### src/rtl/adc_reader_pkg.sv
// ============================================================================
//  Module      : adc_reader_pkg
//  Description : Shared FSM encoding and Modular ADC CSR constants for the
//                ADC sample reader.
//  Revision    : 1.0 - initial release
// ============================================================================
`default_nettype none

package adc_reader_pkg;

    typedef enum logic [3:0] {
        ST_IDLE     = 4'd0,
        ST_IRQ_EN   = 4'd1,
        ST_SEQ_RUN  = 4'd2,
        ST_WAIT_IRQ = 4'd3,
        ST_RD_REQ   = 4'd4,
        ST_RD_CAP   = 4'd5,
        ST_PUSH     = 4'd6,
        ST_IRQ_CLR  = 4'd7
    } state_t;

    localparam logic        SEQ_CMD        = 1'b0;
    localparam logic [6:0]  SS_IRQ_EN      = 7'h40;
    localparam logic [6:0]  SS_IRQ_STATUS  = 7'h41;
    localparam logic [31:0] SEQ_SINGLE_RUN = 32'h0000_0003;
    localparam logic [31:0] SS_IRQ_BIT     = 32'h0000_0001;

endpackage

`default_nettype wire

### src/rtl/adc_sample_reader_if.sv
// ============================================================================
//  Module      : adc_sample_reader_if
//  Description : ADC CSR bus (sequencer + sample store) and sample stream
//                bundle between the reader and the ADC IP / sample sink.
//  Revision    : 1.0 - initial release
// ============================================================================
`default_nettype none

interface adc_sample_reader_if #(
    parameter int SAMPLE_W = 12
) ();

    logic                seq_address;
    logic                seq_write;
    logic [31:0]         seq_writedata;
    logic [6:0]          ss_address;
    logic                ss_read;
    logic                ss_write;
    logic [31:0]         ss_writedata;
    logic [31:0]         ss_readdata;
    logic                ss_irq;
    logic                sample_valid;
    logic                sample_ready;
    logic [SAMPLE_W-1:0] sample_data;
    logic [5:0]          sample_slot;

    modport master (
        output seq_address, seq_write, seq_writedata,
        output ss_address, ss_read, ss_write, ss_writedata,
        input  ss_readdata, ss_irq,
        output sample_valid, sample_data, sample_slot,
        input  sample_ready
    );

    modport slave (
        input  seq_address, seq_write, seq_writedata,
        input  ss_address, ss_read, ss_write, ss_writedata,
        output ss_readdata, ss_irq,
        input  sample_valid, sample_data, sample_slot,
        output sample_ready
    );

endinterface

`default_nettype wire

### src/rtl/adc_sample_reader.sv
// ============================================================================
//  Module      : adc_sample_reader
//  Description : Avalon-MM initiator that arms the Modular ADC IRQ, runs
//                single-cycle sequences and streams the stored samples out.
//  Revision    : 1.0 - initial release
// ============================================================================
`default_nettype none

module adc_sample_reader
    import adc_reader_pkg::*;
#(
    parameter int NUM_SLOTS = 8,
    parameter int TIMEOUT   = 65535,
    parameter int SAMPLE_W  = 12
) (
    input  logic                clk,
    input  logic                rst,
    input  logic                start,
    input  logic                continuous,
    input  logic                stop,
    output logic                busy,
    output logic                done,
    output logic                timeout_err,
    adc_sample_reader_if.master bus
);

    localparam int              c_tmo_w     = $clog2(TIMEOUT + 1);
    localparam logic [c_tmo_w-1:0] c_tmo_last = c_tmo_w'(TIMEOUT - 1);
    localparam logic [5:0]      c_last_slot = 6'(NUM_SLOTS - 1);

    state_t                r_state;
    logic [5:0]            r_slot;
    logic [c_tmo_w-1:0]    r_tmo;
    logic                  r_cont;
    logic                  r_stop;
    logic                  r_done;
    logic                  r_timeout_err;

    logic                  r_seq_address;
    logic                  r_seq_write;
    logic [31:0]           r_seq_writedata;
    logic [6:0]            r_ss_address;
    logic                  r_ss_read;
    logic                  r_ss_write;
    logic [31:0]           r_ss_writedata;
    logic                  r_sample_valid;
    logic [SAMPLE_W-1:0]   r_sample_data;
    logic [5:0]            r_sample_slot;

    // A stop arriving in the same cycle as the IRQ clear still ends the run.
    logic                  w_stop_seen;
    assign w_stop_seen = r_stop | stop;

    always_ff @(posedge clk or posedge rst) begin
        if (rst) begin
            r_state         <= ST_IDLE;
            r_slot          <= '0;
            r_tmo           <= '0;
            r_cont          <= 1'b0;
            r_stop          <= 1'b0;
            r_done          <= 1'b0;
            r_timeout_err   <= 1'b0;
            r_seq_address   <= 1'b0;
            r_seq_write     <= 1'b0;
            r_seq_writedata <= '0;
            r_ss_address    <= '0;
            r_ss_read       <= 1'b0;
            r_ss_write      <= 1'b0;
            r_ss_writedata  <= '0;
            r_sample_valid  <= 1'b0;
            r_sample_data   <= '0;
            r_sample_slot   <= '0;
        end else begin
            r_seq_write <= 1'b0;
            r_ss_write  <= 1'b0;
            r_ss_read   <= 1'b0;
            r_done      <= 1'b0;

            if (stop && (r_state != ST_IDLE)) begin
                r_stop <= 1'b1;
            end

            case (r_state)
                ST_IDLE: begin
                    if (start) begin
                        r_cont        <= continuous;
                        r_timeout_err <= 1'b0;
                        r_stop        <= 1'b0;
                        r_state       <= ST_IRQ_EN;
                    end
                end
                ST_IRQ_EN: begin
                    r_ss_write     <= 1'b1;
                    r_ss_address   <= SS_IRQ_EN;
                    r_ss_writedata <= SS_IRQ_BIT;
                    r_state        <= ST_SEQ_RUN;
                end
                ST_SEQ_RUN: begin
                    r_seq_write     <= 1'b1;
                    r_seq_address   <= SEQ_CMD;
                    r_seq_writedata <= SEQ_SINGLE_RUN;
                    r_slot          <= '0;
                    r_tmo           <= '0;
                    r_state         <= ST_WAIT_IRQ;
                end
                ST_WAIT_IRQ: begin
                    if (bus.ss_irq) begin
                        r_state <= ST_RD_REQ;
                    end else begin
                        r_tmo <= r_tmo + c_tmo_w'(1);
                        if (r_tmo == c_tmo_last) begin
                            r_timeout_err <= 1'b1;
                            r_done        <= 1'b1;
                            r_state       <= ST_IDLE;
                        end
                    end
                end
                ST_RD_REQ: begin
                    r_ss_read    <= 1'b1;
                    r_ss_address <= {1'b0, r_slot};
                    r_state      <= ST_RD_CAP;
                end
                ST_RD_CAP: begin
                    r_sample_data  <= bus.ss_readdata[SAMPLE_W-1:0];
                    r_sample_slot  <= r_slot;
                    r_sample_valid <= 1'b1;
                    r_state        <= ST_PUSH;
                end
                ST_PUSH: begin
                    if (bus.sample_ready) begin
                        r_sample_valid <= 1'b0;
                        if (r_slot == c_last_slot) begin
                            r_state <= ST_IRQ_CLR;
                        end else begin
                            r_slot  <= r_slot + 6'd1;
                            r_state <= ST_RD_REQ;
                        end
                    end
                end
                ST_IRQ_CLR: begin
                    r_ss_write     <= 1'b1;
                    r_ss_address   <= SS_IRQ_STATUS;
                    r_ss_writedata <= SS_IRQ_BIT;
                    if (r_cont && !w_stop_seen) begin
                        r_state <= ST_SEQ_RUN;
                    end else begin
                        r_done  <= 1'b1;
                        r_state <= ST_IDLE;
                    end
                end
                default: begin
                    r_state <= ST_IDLE;
                end
            endcase
        end
    end

    assign busy              = (r_state != ST_IDLE);
    assign done              = r_done;
    assign timeout_err       = r_timeout_err;

    assign bus.seq_address   = r_seq_address;
    assign bus.seq_write     = r_seq_write;
    assign bus.seq_writedata = r_seq_writedata;
    assign bus.ss_address    = r_ss_address;
    assign bus.ss_read       = r_ss_read;
    assign bus.ss_write      = r_ss_write;
    assign bus.ss_writedata  = r_ss_writedata;
    assign bus.sample_valid  = r_sample_valid;
    assign bus.sample_data   = r_sample_data;
    assign bus.sample_slot   = r_sample_slot;

endmodule

`default_nettype wire

### src/flat_wrapper.sv
// flat-port wrapper written by rule: the top's interface ports become plain ports
module adc_sample_reader_flat import adc_reader_pkg::*;
#(
    parameter int NUM_SLOTS = 8,
    parameter int TIMEOUT   = 65535,
    parameter int SAMPLE_W  = 12
)
  (clk, rst, start, continuous, stop, busy, done, timeout_err, bus_seq_address, bus_seq_write, bus_seq_writedata, bus_ss_address, bus_ss_read, bus_ss_write, bus_ss_writedata, bus_ss_readdata, bus_ss_irq, bus_sample_valid, bus_sample_data, bus_sample_slot, bus_sample_ready);
  adc_sample_reader_if #(.SAMPLE_W(SAMPLE_W)) bus_i ();
  input  logic clk;
  input  logic rst;
  input  logic start;
  input  logic continuous;
  input  logic stop;
  output logic busy;
  output logic done;
  output logic timeout_err;
  output wire logic [$bits(bus_i.seq_address)-1:0] bus_seq_address;
  output wire logic [$bits(bus_i.seq_write)-1:0] bus_seq_write;
  output wire logic [$bits(bus_i.seq_writedata)-1:0] bus_seq_writedata;
  output wire logic [$bits(bus_i.ss_address)-1:0] bus_ss_address;
  output wire logic [$bits(bus_i.ss_read)-1:0] bus_ss_read;
  output wire logic [$bits(bus_i.ss_write)-1:0] bus_ss_write;
  output wire logic [$bits(bus_i.ss_writedata)-1:0] bus_ss_writedata;
  input wire logic [$bits(bus_i.ss_readdata)-1:0] bus_ss_readdata;
  input wire logic [$bits(bus_i.ss_irq)-1:0] bus_ss_irq;
  output wire logic [$bits(bus_i.sample_valid)-1:0] bus_sample_valid;
  output wire logic [$bits(bus_i.sample_data)-1:0] bus_sample_data;
  output wire logic [$bits(bus_i.sample_slot)-1:0] bus_sample_slot;
  input wire logic [$bits(bus_i.sample_ready)-1:0] bus_sample_ready;
  assign bus_seq_address = bus_i.seq_address;
  assign bus_seq_write = bus_i.seq_write;
  assign bus_seq_writedata = bus_i.seq_writedata;
  assign bus_ss_address = bus_i.ss_address;
  assign bus_ss_read = bus_i.ss_read;
  assign bus_ss_write = bus_i.ss_write;
  assign bus_ss_writedata = bus_i.ss_writedata;
  assign bus_i.ss_readdata = bus_ss_readdata;
  assign bus_i.ss_irq = bus_ss_irq;
  assign bus_sample_valid = bus_i.sample_valid;
  assign bus_sample_data = bus_i.sample_data;
  assign bus_sample_slot = bus_i.sample_slot;
  assign bus_i.sample_ready = bus_sample_ready;
  adc_sample_reader #(.NUM_SLOTS(NUM_SLOTS), .TIMEOUT(TIMEOUT), .SAMPLE_W(SAMPLE_W)) u_core (.clk(clk), .rst(rst), .start(start), .continuous(continuous), .stop(stop), .busy(busy), .done(done), .timeout_err(timeout_err), .bus(bus_i));
endmodule
### config.mk
export PLATFORM = asap7
export DESIGN_NAME = adc_sample_reader_flat
export DESIGN_NICKNAME = d
export VERILOG_FILES = /design/src/rtl/adc_reader_pkg.sv /design/src/rtl/adc_sample_reader_if.sv /design/src/rtl/adc_sample_reader.sv /design/src/flat_wrapper.sv
export SDC_FILE = /design/constraint.sdc
export NUM_CORES = 1
export LEC_CHECK = 0
export ABC_CLOCK_PERIOD_IN_PS = 500
export BUFFER_PORTS_ARGS = -buffer_cell BUFx2_ASAP7_75t_R
export CAP_MARGIN = 5
export CORE_MARGIN = 1
export CORE_UTILIZATION = 25
export CORNER = TC
export CTS_BUF_LIST = BUFx4_ASAP7_75t_R
export DETAILED_ROUTE_END_ITERATION = 8
export MAX_ROUTING_LAYER = M5
export PLACE_DENSITY = 0.56
export SKIP_LAST_GASP = 1
export SLEW_MARGIN = 20
export SYNTH_ARGS = -nofsm -noshare
export SYNTH_HDL_FRONTEND = slang
export SYNTH_SLANG_ARGS = --single-unit
export TNS_END_PERCENT = 1
### constraint.sdc
# times in ps, capacitances in fF
create_clock -name clk -period 500 [get_ports clk]
set_input_delay 50 -clock clk [delete_from_list [all_inputs] [get_ports clk]]
set_output_delay 50 -clock clk [all_outputs]
set_load 0.5 [all_outputs]
==> results of run 1 <==
registers in the layout, indices dropped and copies added (netlist names):
register and cells:
u_core.bus.sample_valid 1, u_core.bus.ss_address 7, u_core.timeout_err 1, u_core.done 1
u_core.r_state 3, u_core.bus.sample_data 12, u_core.r_tmo 16, u_core.bus.seq_writedata 1
u_core.bus.sample_slot 6, u_core.r_stop 1, u_core.r_cont 1, u_core.bus.seq_write 1
u_core.bus.ss_write 1, u_core.r_slot 6, u_core.bus.ss_read 1, u_core.bus.ss_writedata 1
layout by cell type (no fill, tap or decap):
cell type,Yosys,routed
TIELOx1,1,62
DFFASRHQNx1,60,60
TIEHIx1,1,60
BUFx2,75,54
INVx1,51,50
OA21x2,28,28
OR2x2,20,20
OR3x1,16,16
NAND2x1,15,15
AND2x2,14,14
OAI21x1,13,13
AND3x1,12,12
OR4x1,12,12
BUFx4,0,9
XOR2x2,8,8
NOR2x1,5,5
INVx2,2,4
AO21x1,4,4
OR5x1,4,4
AND4x1,2,2
AOI21x1,2,2
AO22x1,2,2
INVx6,0,2
INVx3,0,2
BUFx16f,0,2
AND5x1,1,1
OAI22x1,1,1
AO221x1,1,1
OA22x2,1,1
XNOR2x1,1,1
NOR3x1,1,1
AOI211x1,1,1
AO211x2,1,1
AND2x4,1,1
AND3x2,1,1
INVx5,0,1
INVx4,0,1
timing repair:
action                    4_1_cts  5_1_grt
hold endpoints to repair       10        0
hold buffers                    1        0
resized for setup               0        0
metrics by stage:
| step | utilization, % | instance area [um^2] | total power, mW | setup slack, ps |
|---|---|---|---|---|
| final | 30.4 | 56.6 | 0.553 | 158 |
| after global placement | 29.2 | 54.3 | 0.455 | 166 |
| after global routing | 30.4 | 56.6 | 0.582 | 144 |
| after detailed placement | 29.6 | 55.0 | 0.459 | 164 |
| after floorplan | - | 53.2 | 0.414 | 229 |
| after CTS | 30.4 | 56.6 | 0.558 | 159 |
cell type report:
type                    count  area share [%]
clock buffers               9            1.62
clock inverters             7            1.11
inverters                  53            4.17
multi-input cells         167            30.2
flip-flops and latches     60            40.2
well taps                 100            5.15
tie cells                 122            9.43
repair buffers             56            8.09
metal layers:
| metal | vias to the layer above | global-route usage, % |
|---|---|---|
| M1 | 1181 | - |
| M4 | 70 | 2.81 |
| M6 | 0 | - |
| M7 | - | - |
| M3 | 195 | 8.26 |
| M5 | 0 | 1.87 |
| M2 | 1698 | 9.50 |
worst paths after layout:
path	end	slack [ps]
min in group asynchronous	u_core.bus.ss_writedata[0]	12
hold / removal	u_core.r_stop	11
hold reg to reg	u_core.timeout_err	56
setup / recovery	u_core.r_slot[2]	158
setup reg to reg	u_core.r_slot[2]	158
max in group asynchronous	u_core.r_tmo[15]	421
cell families after synthesis:
| kind of cell | count (synthesis) | synth area share [%] |
|---|---|---|
| compound gates | 54 | 12.7 |
| other cells | 2 | 0.183 |
| xor+xnor | 9 | 3.04 |
| simple gates | 104 | 20.0 |
| buf+inv | 129 | 16.6 |
| flops | 60 | 47.5 |
power groups by stage:
stage          logic (mW)  registers (mW)  clock network (mW)
6_report            0.232           0.222              0.0990
5_1_grt             0.249           0.225               0.107
4_1_cts             0.235           0.222               0.102
3_5_place_dp        0.234           0.226                   0
3_3_place_gp        0.230           0.225                   0
2_1_floorplan       0.206           0.208                   0
==> run summary, run 1 <==
Status = complete, no violations
Sw frac = 38.0%
Slowest CP cell = DFFASRHQNx1
Endpoint class of the critical path = flip-flop
Worst Hold Depth = 2
Iter 0 DRT Violations = 53
Top Family by Delay on Critical Path = flip-flops
Fillers = 932
Lkg Pwr = 36.7 nW
H-tree Lvls = 3
Avg Cell Area, Syn = 0.134 um^2
Top-count cell post-synth = BUFx2
CORE AREA = 186 um^2
Routed WL per cell = 1.60 um
Max Fanout on Critical Path = 21
Combinational Power Share = 42.0%
IO Port Bufs = 53
Total stage count of the critical path = 5
Placed insts = 557
Share of cells above drive strength 1 = 31.4%
FMAX = 2930 MHz
Clock buffer count from CTS = 9
Clock Latency Late Sink = 63 ps
Synth-to-layout area growth = 18.1%
Power Density = 9770 nW/um^2
Worst Reg-to-Reg Cells = 5
Syn Inst Count = 358
Buf+Inv Stages, Crit Path = 2
Required @ worst endpoint = 547 ps
Max incr delay on CP = 105 ps
Max-cap viol count = 0
Finished Layout Cells = 574
Mapped Area = 47.9 um^2
Largest net degree at the start of global routing = 26
Internal cell power = 342 uW
Hold WC Path Type = in2reg
Die ar. = 251 um^2
Highest metal used = M5
M4 wire len = 92 um
Worst-path clk slew = 22 ps
Clk_skew = 3.84 ps
Sequential area share after synthesis = 47.5%
CTS tree = done
Yosys reg bits = 60
Crit path arrival time = 388 ps
Power share of the sequential group = 40.1%
Unrepaired setup endpoints after global routing = no
Sw power = 210 uW
Worst ir drop on vdd = 0.00207 V
Slew HR = 38.9%
Clock Tree Buf Depth = 2
Yosys top cell by area = DFFASRHQNx1
Top cell type's share of synthesized area = 47.5%
Vias per std cell = 5.48
Routed vias = 3,144
M3 WL = 408 um
Initial core utilization = 25.8%
Placed wire-length estimate = 700 um
FP Rows = 50
Synth warnings = 1
Die H = 15.8 um
Final GP Congestion = 0.538
Chip width = 15.8 um
Synth cell count leaders = 75 x BUFx2, 60 x DFFASRHQNx1, 51 x INVx1
Critical Path Source = u_core.r_state[0]
Register area = 22.7 um^2
Aggregate global routing overflow = 0
Post-DRT Antenna Nets = 0
Slew @ Worst Pin = 196 ps
Clock sinks = 60
Number of global-route vias before repair = 3,030
Top FF cell, synth = DFFASRHQNx1
Critical R2R Launch = u_core.r_state[0]
IO Pins = 136
Netlist cell types = 32
Setup tns final = 0 ps
Period utilisation layout = 68.3%
CP Launch Type = flip-flop
Synth area leaders = DFFASRHQNx1 47%, BUFx2 11%, OA21x2 6.0%, INVx1 4.7%, OR2x2 3.7%
Period minus WS final = 342 ps
Final WL = 918 um
Root Driver = BUFx4
Worst Hold Launch = stop
Pre-antenna DRT Iters = 2
Clock power frac = 17.9%
Final Max Slew Viols = 0
Final nets = 508
Cell Chain, Critical Path = INVx2 > OR3x1 > INVx1 > NOR2x1 > OA21x2
Worst Path Class, Setup = reg2reg
GRT Util Overall = 5.91%
Final Hold Vio Count = 0
N_diodes = 0
Final setup vio count = 0
Global-route wire length before repair = 1.45 mm
Post-CTS Setup Bufs = 0
Fraction of registers with async set/reset = 100%
Multi-input gate area = 17.1 um^2
Hold Slack = 10.8 ps
DRC violations left = 0
Wire length on M2 = 351 um
No activity file was read; power rests on OpenSTA's default activity.
==> inputs of run 2 (changes only) <==
--- a/config.mk
+++ b/config.mk
@@ -5,7 +5,7 @@
 export SDC_FILE = /design/constraint.sdc
 export NUM_CORES = 1
 export LEC_CHECK = 0
-export ABC_CLOCK_PERIOD_IN_PS = 500
+export ABC_CLOCK_PERIOD_IN_PS = 310
 export BUFFER_PORTS_ARGS = -buffer_cell BUFx2_ASAP7_75t_R
 export CAP_MARGIN = 5
 export CORE_MARGIN = 1
@@ -14,7 +14,7 @@
 export CTS_BUF_LIST = BUFx4_ASAP7_75t_R
 export DETAILED_ROUTE_END_ITERATION = 8
 export MAX_ROUTING_LAYER = M5
-export PLACE_DENSITY = 0.56
+export PLACE_DENSITY = 0.58
 export SKIP_LAST_GASP = 1
 export SLEW_MARGIN = 20
 export SYNTH_ARGS = -nofsm -noshare
==> constraint.sdc (replaced) <==
# times in ps, capacitances in fF
create_clock -name clk -period 310 [get_ports clk]
set_input_delay 31 -clock clk [delete_from_list [all_inputs] [get_ports clk]]
set_output_delay 31 -clock clk [all_outputs]
set_load 0.5 [all_outputs]
==> run summary, run 2 (synthesized netlist as in run 1, its figures left out) <==
Status = complete, no violations
Clock Tree Buf Depth = 2 (unchanged)
Final WL = 913 um (-0.54%)
Slew HR = 61.3% (+22 points)
Iter 0 DRT Violations = 88 (+66%)
Worst-path clk slew = 22 ps (about the same)
R2R Setup Slk = 27 ps (-131 ps)
Fillers = 880 (-5.6%)
Pre-CTS WS = 33.7 ps (-131 ps)
Final GP Congestion = 0.562 (+4.4%)
Worst Hold Launch = start
Final Hold Vio Count = 0 (unchanged)
Hold WC Path Type = in2reg
Clock buffer count from CTS = 9 (unchanged)
IO Port Bufs = 53 (unchanged)
Worst Hold Endpoint = u_core.r_stop
CTS tree = done
FP Rows = 50 (unchanged)
Die ar. = 251 um^2 (unchanged)
Largest net degree at the start of global routing = 34 (+31%)
Placed wire-length estimate = 697 um (-0.47%)
Clk_skew = 3.54 ps (-0.295 ps)
CP Launch Type = flip-flop
IO Pins = 136 (unchanged)
Worst setup margin = 22.3 ps (-136 ps)
Required @ worst endpoint = 279 ps (-268 ps)
Lkg Pwr = 38.5 nW (+4.6%)
Finished Layout Cells = 596 (+3.8%)
Root Driver = BUFx4
Final nets = 530 (+4.3%)
Period minus WS final = 288 ps
Clock sinks = 60 (unchanged)
Number of global-route vias before repair = 3,029 (-0.033%)
Post-DRT Antenna Nets = 0 (unchanged)
Share of cells above drive strength 1 = 34.5% (+3.0 points)
Die H = 15.8 um (unchanged)
Worst Path Class, Setup = reg2out
Pre-antenna DRT Iters = 3 (+1)
DRC violations left = 0 (unchanged)
Final Max Slew Viols = 0 (unchanged)
Sw frac = 37.5% (-0.49 points)
Most flops, register = u_core.r_tmo
Worst ir drop on vdd = 0.00392 V (+90%)
Endpoint class of the critical path = output pin
Max-cap viol count = 0 (unchanged)
Combinational Power Share = 46.2% (+4.2 points)
Routed vias = 3,169 (+0.80%)
Setup tns final = 0 ps (unchanged)
Initial core utilization = 25.8% (unchanged)
Worst Hold Depth = 3 (+1)
Internal cell power = 570 uW (+66%)
N_diodes = 0 (unchanged)
FMAX = 3480 MHz
GRT Util Overall = 5.87% (-0.045 points)
Chip width = 15.8 um (unchanged)
Max reg flops = 16 (unchanged)
Vias per std cell = 5.32 (-2.9%)
Period utilisation layout = 92.8%
Crit path arrival time = 257 ps (-132 ps)
H-tree Lvls = 3 (unchanged)
Synth-to-layout area growth = 21.1%
Power share of the sequential group = 36.4% (-3.7 points)
Unrepaired setup endpoints after global routing = no
Sw power = 342 uW (+63%)
Commonest non-fill, non-tap cell in the layout = BUFx2
Highest-count cells in the layout ignoring fill and taps = 66 x BUFx2, 62 x TIELOx1, 60 x DFFASRHQNx1, 60 x TIEHIx1, 50 x INVx1
Placed insts = 567 (+1.8%)
Global-route wire length before repair = 1.45 mm (+0.14%)
Clock Latency Late Sink = 63 ps (about the same)
Final setup vio count = 0 (unchanged)
Slew @ Worst Pin = 124 ps (-71.7 ps)
Power Density = 15,700 nW/um^2 (+61%)
Reg2reg end = u_core.r_tmo[12]
Critical R2R Launch = u_core.r_tmo[5]
Aggregate global routing overflow = 0 (unchanged)
CORE AREA = 186 um^2 (unchanged)
Clock power frac = 17.4% (-0.5 points)
CTS-repair resized insts = 0 (unchanged)
Max Fanout on Critical Path = 7 (-67%)
Worst Reg-to-Reg Cells = 5 (unchanged)
Routed WL per cell = 1.53 um (-4.2%)
## run 2: cell count changes in the layout (fill, tap and decap cells not counted), sizes merged
cell,delta
BUF,+22
## run 2: timing repair
| action | in CTS | in global routing |
|---|---|---|
| setup buffers | 0 | 0 |
| hold buffers | 2 | 11 |
| setup endpoints to repair | 0 | 0 |
| endpoints found under the hold margin | 28 | 11 |
## run 2: per-stage QoR
| step | hold slack [ps] | cell area (um^2) | power (mW) | util, % |
|---|---|---|---|---|
| 2_1_floorplan | 39.8 | 53.2 | 0.668 | - |
| 3_3_place_gp | 56.2 | 55.5 | 0.755 | 29.9 |
| 3_5_place_dp | 56.5 | 55.5 | 0.760 | 29.9 |
| 4_1_cts | 0.884 | 57.2 | 0.919 | 30.8 |
| 5_1_grt | 0.162 | 58.0 | 0.959 | 31.2 |
| 6_report | 2.98 | 58.0 | 0.912 | 31.2 |
## run 2: critical path: stages (launching register included)
cell and delay (ps):
DFFASRHQNx1 87, BUFx3 36, AND3x1 35, INVx1 14, BUFx2 20
## run 2: area by class of cell
type | count | area, um^2 | share of cell area, %
tie cells | 122 | 5.34 | 9.20
flip-flops and latches | 60 | 22.7 | 39.2
clock buffers | 9 | 0.919 | 1.58
inverters | 53 | 2.36 | 4.07
well taps | 100 | 2.92 | 5.03
clock inverters | 7 | 0.627 | 1.08
repair buffers | 78 | 5.98 | 10.3
multi-input cells | 167 | 17.1 | 29.5
## run 2: routing by layer
metal	routed length (um)	part of all wire (%)	GRT usage, %
M2	352	39	9.89
M3	407	45	8.05
M4	93	10	2.77
M5	59	6.5	1.57
M6	0	0	-
M7	0	0	-
## run 2: worst max path at each step
stage | slack, ps | cells after the start | start | end
CTS | 21 | 4 | u_core.r_state[2] | busy
detailed placement | 34 | 5 | u_core.r_tmo[5] | u_core.r_tmo[12]
global placement | 36 | 5 | u_core.r_tmo[5] | u_core.r_tmo[12]
finish | 22 | 4 | u_core.r_state[2] | busy
global route | 11 | 4 | u_core.r_state[2] | busy
floorplan | 39 | 5 | u_core.r_tmo[4] | u_core.r_tmo[12]
## run 2: power groups by stage
stage	Combinational [mW]	Clock [mW]	Sequential (mW)
floorplan	0.333	0	0.336
CTS	0.423	0.163	0.333
detailed placement	0.421	0	0.339
global placement	0.417	0	0.338
finish	0.421	0.159	0.332
global route	0.451	0.171	0.337
==> inputs of run 3 (changes only) <==
--- a/config.mk
+++ b/config.mk
@@ -15,6 +15,7 @@
 export DETAILED_ROUTE_END_ITERATION = 8
 export MAX_ROUTING_LAYER = M5
 export PLACE_DENSITY = 0.58
+export REMOVE_ABC_BUFFERS = 1
 export SKIP_LAST_GASP = 1
 export SLEW_MARGIN = 20
 export SYNTH_ARGS = -nofsm -noshare
==> run summary, run 3 (synthesized netlist as in run 1, its figures left out) <==
Status = complete, no violations
CORE AREA = 186 um^2 (unchanged)
Most flops, register = u_core.r_tmo
Highest-count cells in the layout ignoring fill and taps = 62 x TIELOx1, 60 x DFFASRHQNx1, 60 x TIEHIx1
Worst Hold Depth = 3 (unchanged)
FMAX = 3530 MHz (+1.6%)
Max-cap viol count = 0 (unchanged)
Required @ worst endpoint = 355 ps (+76 ps)
IO Pins = 136 (unchanged)
Period utilisation layout = 91.3% (-1.5 points)
R2R Setup Slk = 27 ps (about the same)
Worst Hold Launch = start
IO Port Bufs = 53 (unchanged)
FP Rows = 50 (unchanged)
Routed WL per cell = 1.57 um (+2.7%)
Setup tns final = 0 ps (unchanged)
Slowest CP cell = DFFASRHQNx1
Cell Chain, Critical Path = OR3x1 > OR3x1 > OR4x1 > XOR2x2 > AND2x4
DRC violations left = 0 (unchanged)
CP most frequent cell = OR3x1
Endpoint class of the critical path = flip-flop
Slew @ Worst Pin = 108 ps (-15.4 ps)
Unrepaired setup endpoints after global routing = no
Chip width = 15.8 um (unchanged)
Number of global-route vias before repair = 3,123 (+3.1%)
Max reg flops = 16 (unchanged)
Clock Tree Buf Depth = 2 (unchanged)
CP Launch Type = flip-flop
Final Hold Vio Count = 0 (unchanged)
Placed wire-length estimate = 696 um (-0.17%)
Worst Path Class, Setup = reg2reg
Worst Hold Endpoint = u_core.r_stop
Clock Latency Late Sink = 62 ps (about the same)
Hold WC Path Type = in2reg
Die ar. = 251 um^2 (unchanged)
Reg2reg end = u_core.r_tmo[12]
Clock buffer count from CTS = 9 (unchanged)
Fillers = 922 (+4.8%)
Final nets = 520 (-1.9%)
Iter 0 DRT Violations = 58 (-34%)
Slew HR = 66.1% (+4.8 points)
M4 wire len = 106 um (+14%)
Worst ir drop on vdd = 0.00343 V (-13%)
Clk_skew = 3.95 ps (+0.408 ps)
Post-DRT Antenna Nets = 0 (unchanged)
Wire length on M2 = 360 um (+2.3%)
Worst-path clk slew = 21 ps (-2 ps)
Final GP Congestion = 0.564 (+0.32%)
Synth-to-layout area growth = 19.1%
GRT Util Overall = 5.91% (+0.046 points)
Commonest non-fill, non-tap cell in the layout = TIELOx1
Final WL = 920 um (+0.77%)
Critical R2R Launch = u_core.r_tmo[5]
Period minus WS final = 283 ps (-4.61 ps)
Final setup vio count = 0 (unchanged)
Largest net degree at the start of global routing = 37 (+8.8%)
Clock sinks = 60 (unchanged)
Lkg Pwr = 37.5 nW (-2.6%)
Hold-fix buffers at CTS = 2 (unchanged)
N_diodes = 0 (unchanged)
H-tree Lvls = 3 (unchanged)
Worst Reg-to-Reg Cells = 5 (unchanged)
Global-route wire length before repair = 1.46 mm (+0.55%)
Post-CTS Setup Bufs = 0 (unchanged)
Die H = 15.8 um (unchanged)
M3 WL = 403 um (-0.98%)
Total power = 901 uW (-1.2%)
Vias per std cell = 5.43 (+2.2%)
Max incr delay on CP = 71 ps (-16 ps)
CTS tree = done
Pre-antenna DRT Iters = 2 (-1)
Routed vias = 3,178 (+0.28%)
Initial core utilization = 25.8% (unchanged)
Highest metal used = M5
Critical Path Source = u_core.r_tmo[5]
CTS-repair resized insts = 0 (unchanged)
Max Fanout on Critical Path = 5 (-2)
Root Driver = BUFx4
Share of cells above drive strength 1 = 33.0% (-1.5 points)
Power Density = 15,800 nW/um^2 (+0.45%)
Aggregate global routing overflow = 0 (unchanged)
Final Max Slew Viols = 0 (unchanged)
Crit path arrival time = 328 ps (+71 ps)
run 3: how the worst max path moves through the flow:
stage	end	slack [ps]
after floorplan	u_core.r_tmo[6]	11
after global placement	u_core.r_tmo[12]	37
after detailed placement	u_core.r_tmo[12]	34
after CTS	u_core.r_tmo[12]	27
after global routing	u_core.r_tmo[12]	20
final	u_core.r_tmo[12]	27
run 3: cell type report:
cell class / count / area (um^2) / share of cell area [%]
clock buffers: 10 / 1.02 / 1.79
repair buffers: 68 / 5.21 / 9.12
well taps: 100 / 2.92 / 5.11
tie cells: 122 / 5.34 / 9.35
flip-flops and latches: 60 / 22.7 / 39.9
clock inverters: 5 / 0.365 / 0.639
multi-input cells: 167 / 17.1 / 30.0
inverters: 53 / 2.36 / 4.14
run 3: critical path, delay by kind of cell, from the launching register on:
| family | cells | cell delay (ps) |
|---|---|---|
| xor+xnor | 1 | 39 |
| simple gates | 4 | 155 |
| flops | 1 | 71 |
run 3: metal layers:
metal | global-route usage [%] | vias up
M1 | - | 1202
M2 | 9.59 | 1731
M3 | 8.52 | 189
M4 | 2.75 | 56
M5 | 1.50 | 0
M6 | - | 0
M7 | - | -
run 3: per-stage QoR:
| step | instances | cell area [um^2] | worst slack [ps] | hold WS [ps] | util, % |
|---|---|---|---|---|---|
| 5_1_grt | 585 | 57.1 | 19.8 | 0.0688 | 30.7 |
| 6_report | 585 | 57.1 | 26.9 | 5.19 | 30.7 |
| 3_5_place_dp | 568 | 55.5 | 33.8 | 57.5 | 29.9 |
| 2_1_floorplan | 402 | 47.5 | 10.7 | 39.8 | - |
| 4_1_cts | 585 | 57.1 | 27.4 | 2.31 | 30.7 |
| 3_3_place_gp | 568 | 55.5 | 36.5 | 58.6 | 29.9 |
run 3: report_power, final:
part | switching [mW] | internal (mW) | leakage [nW]
clock | 0.0838 | 0.0635 | 1.58
sequential | 0.0354 | 0.296 | 9.85
combinational | 0.212 | 0.211 | 26.0
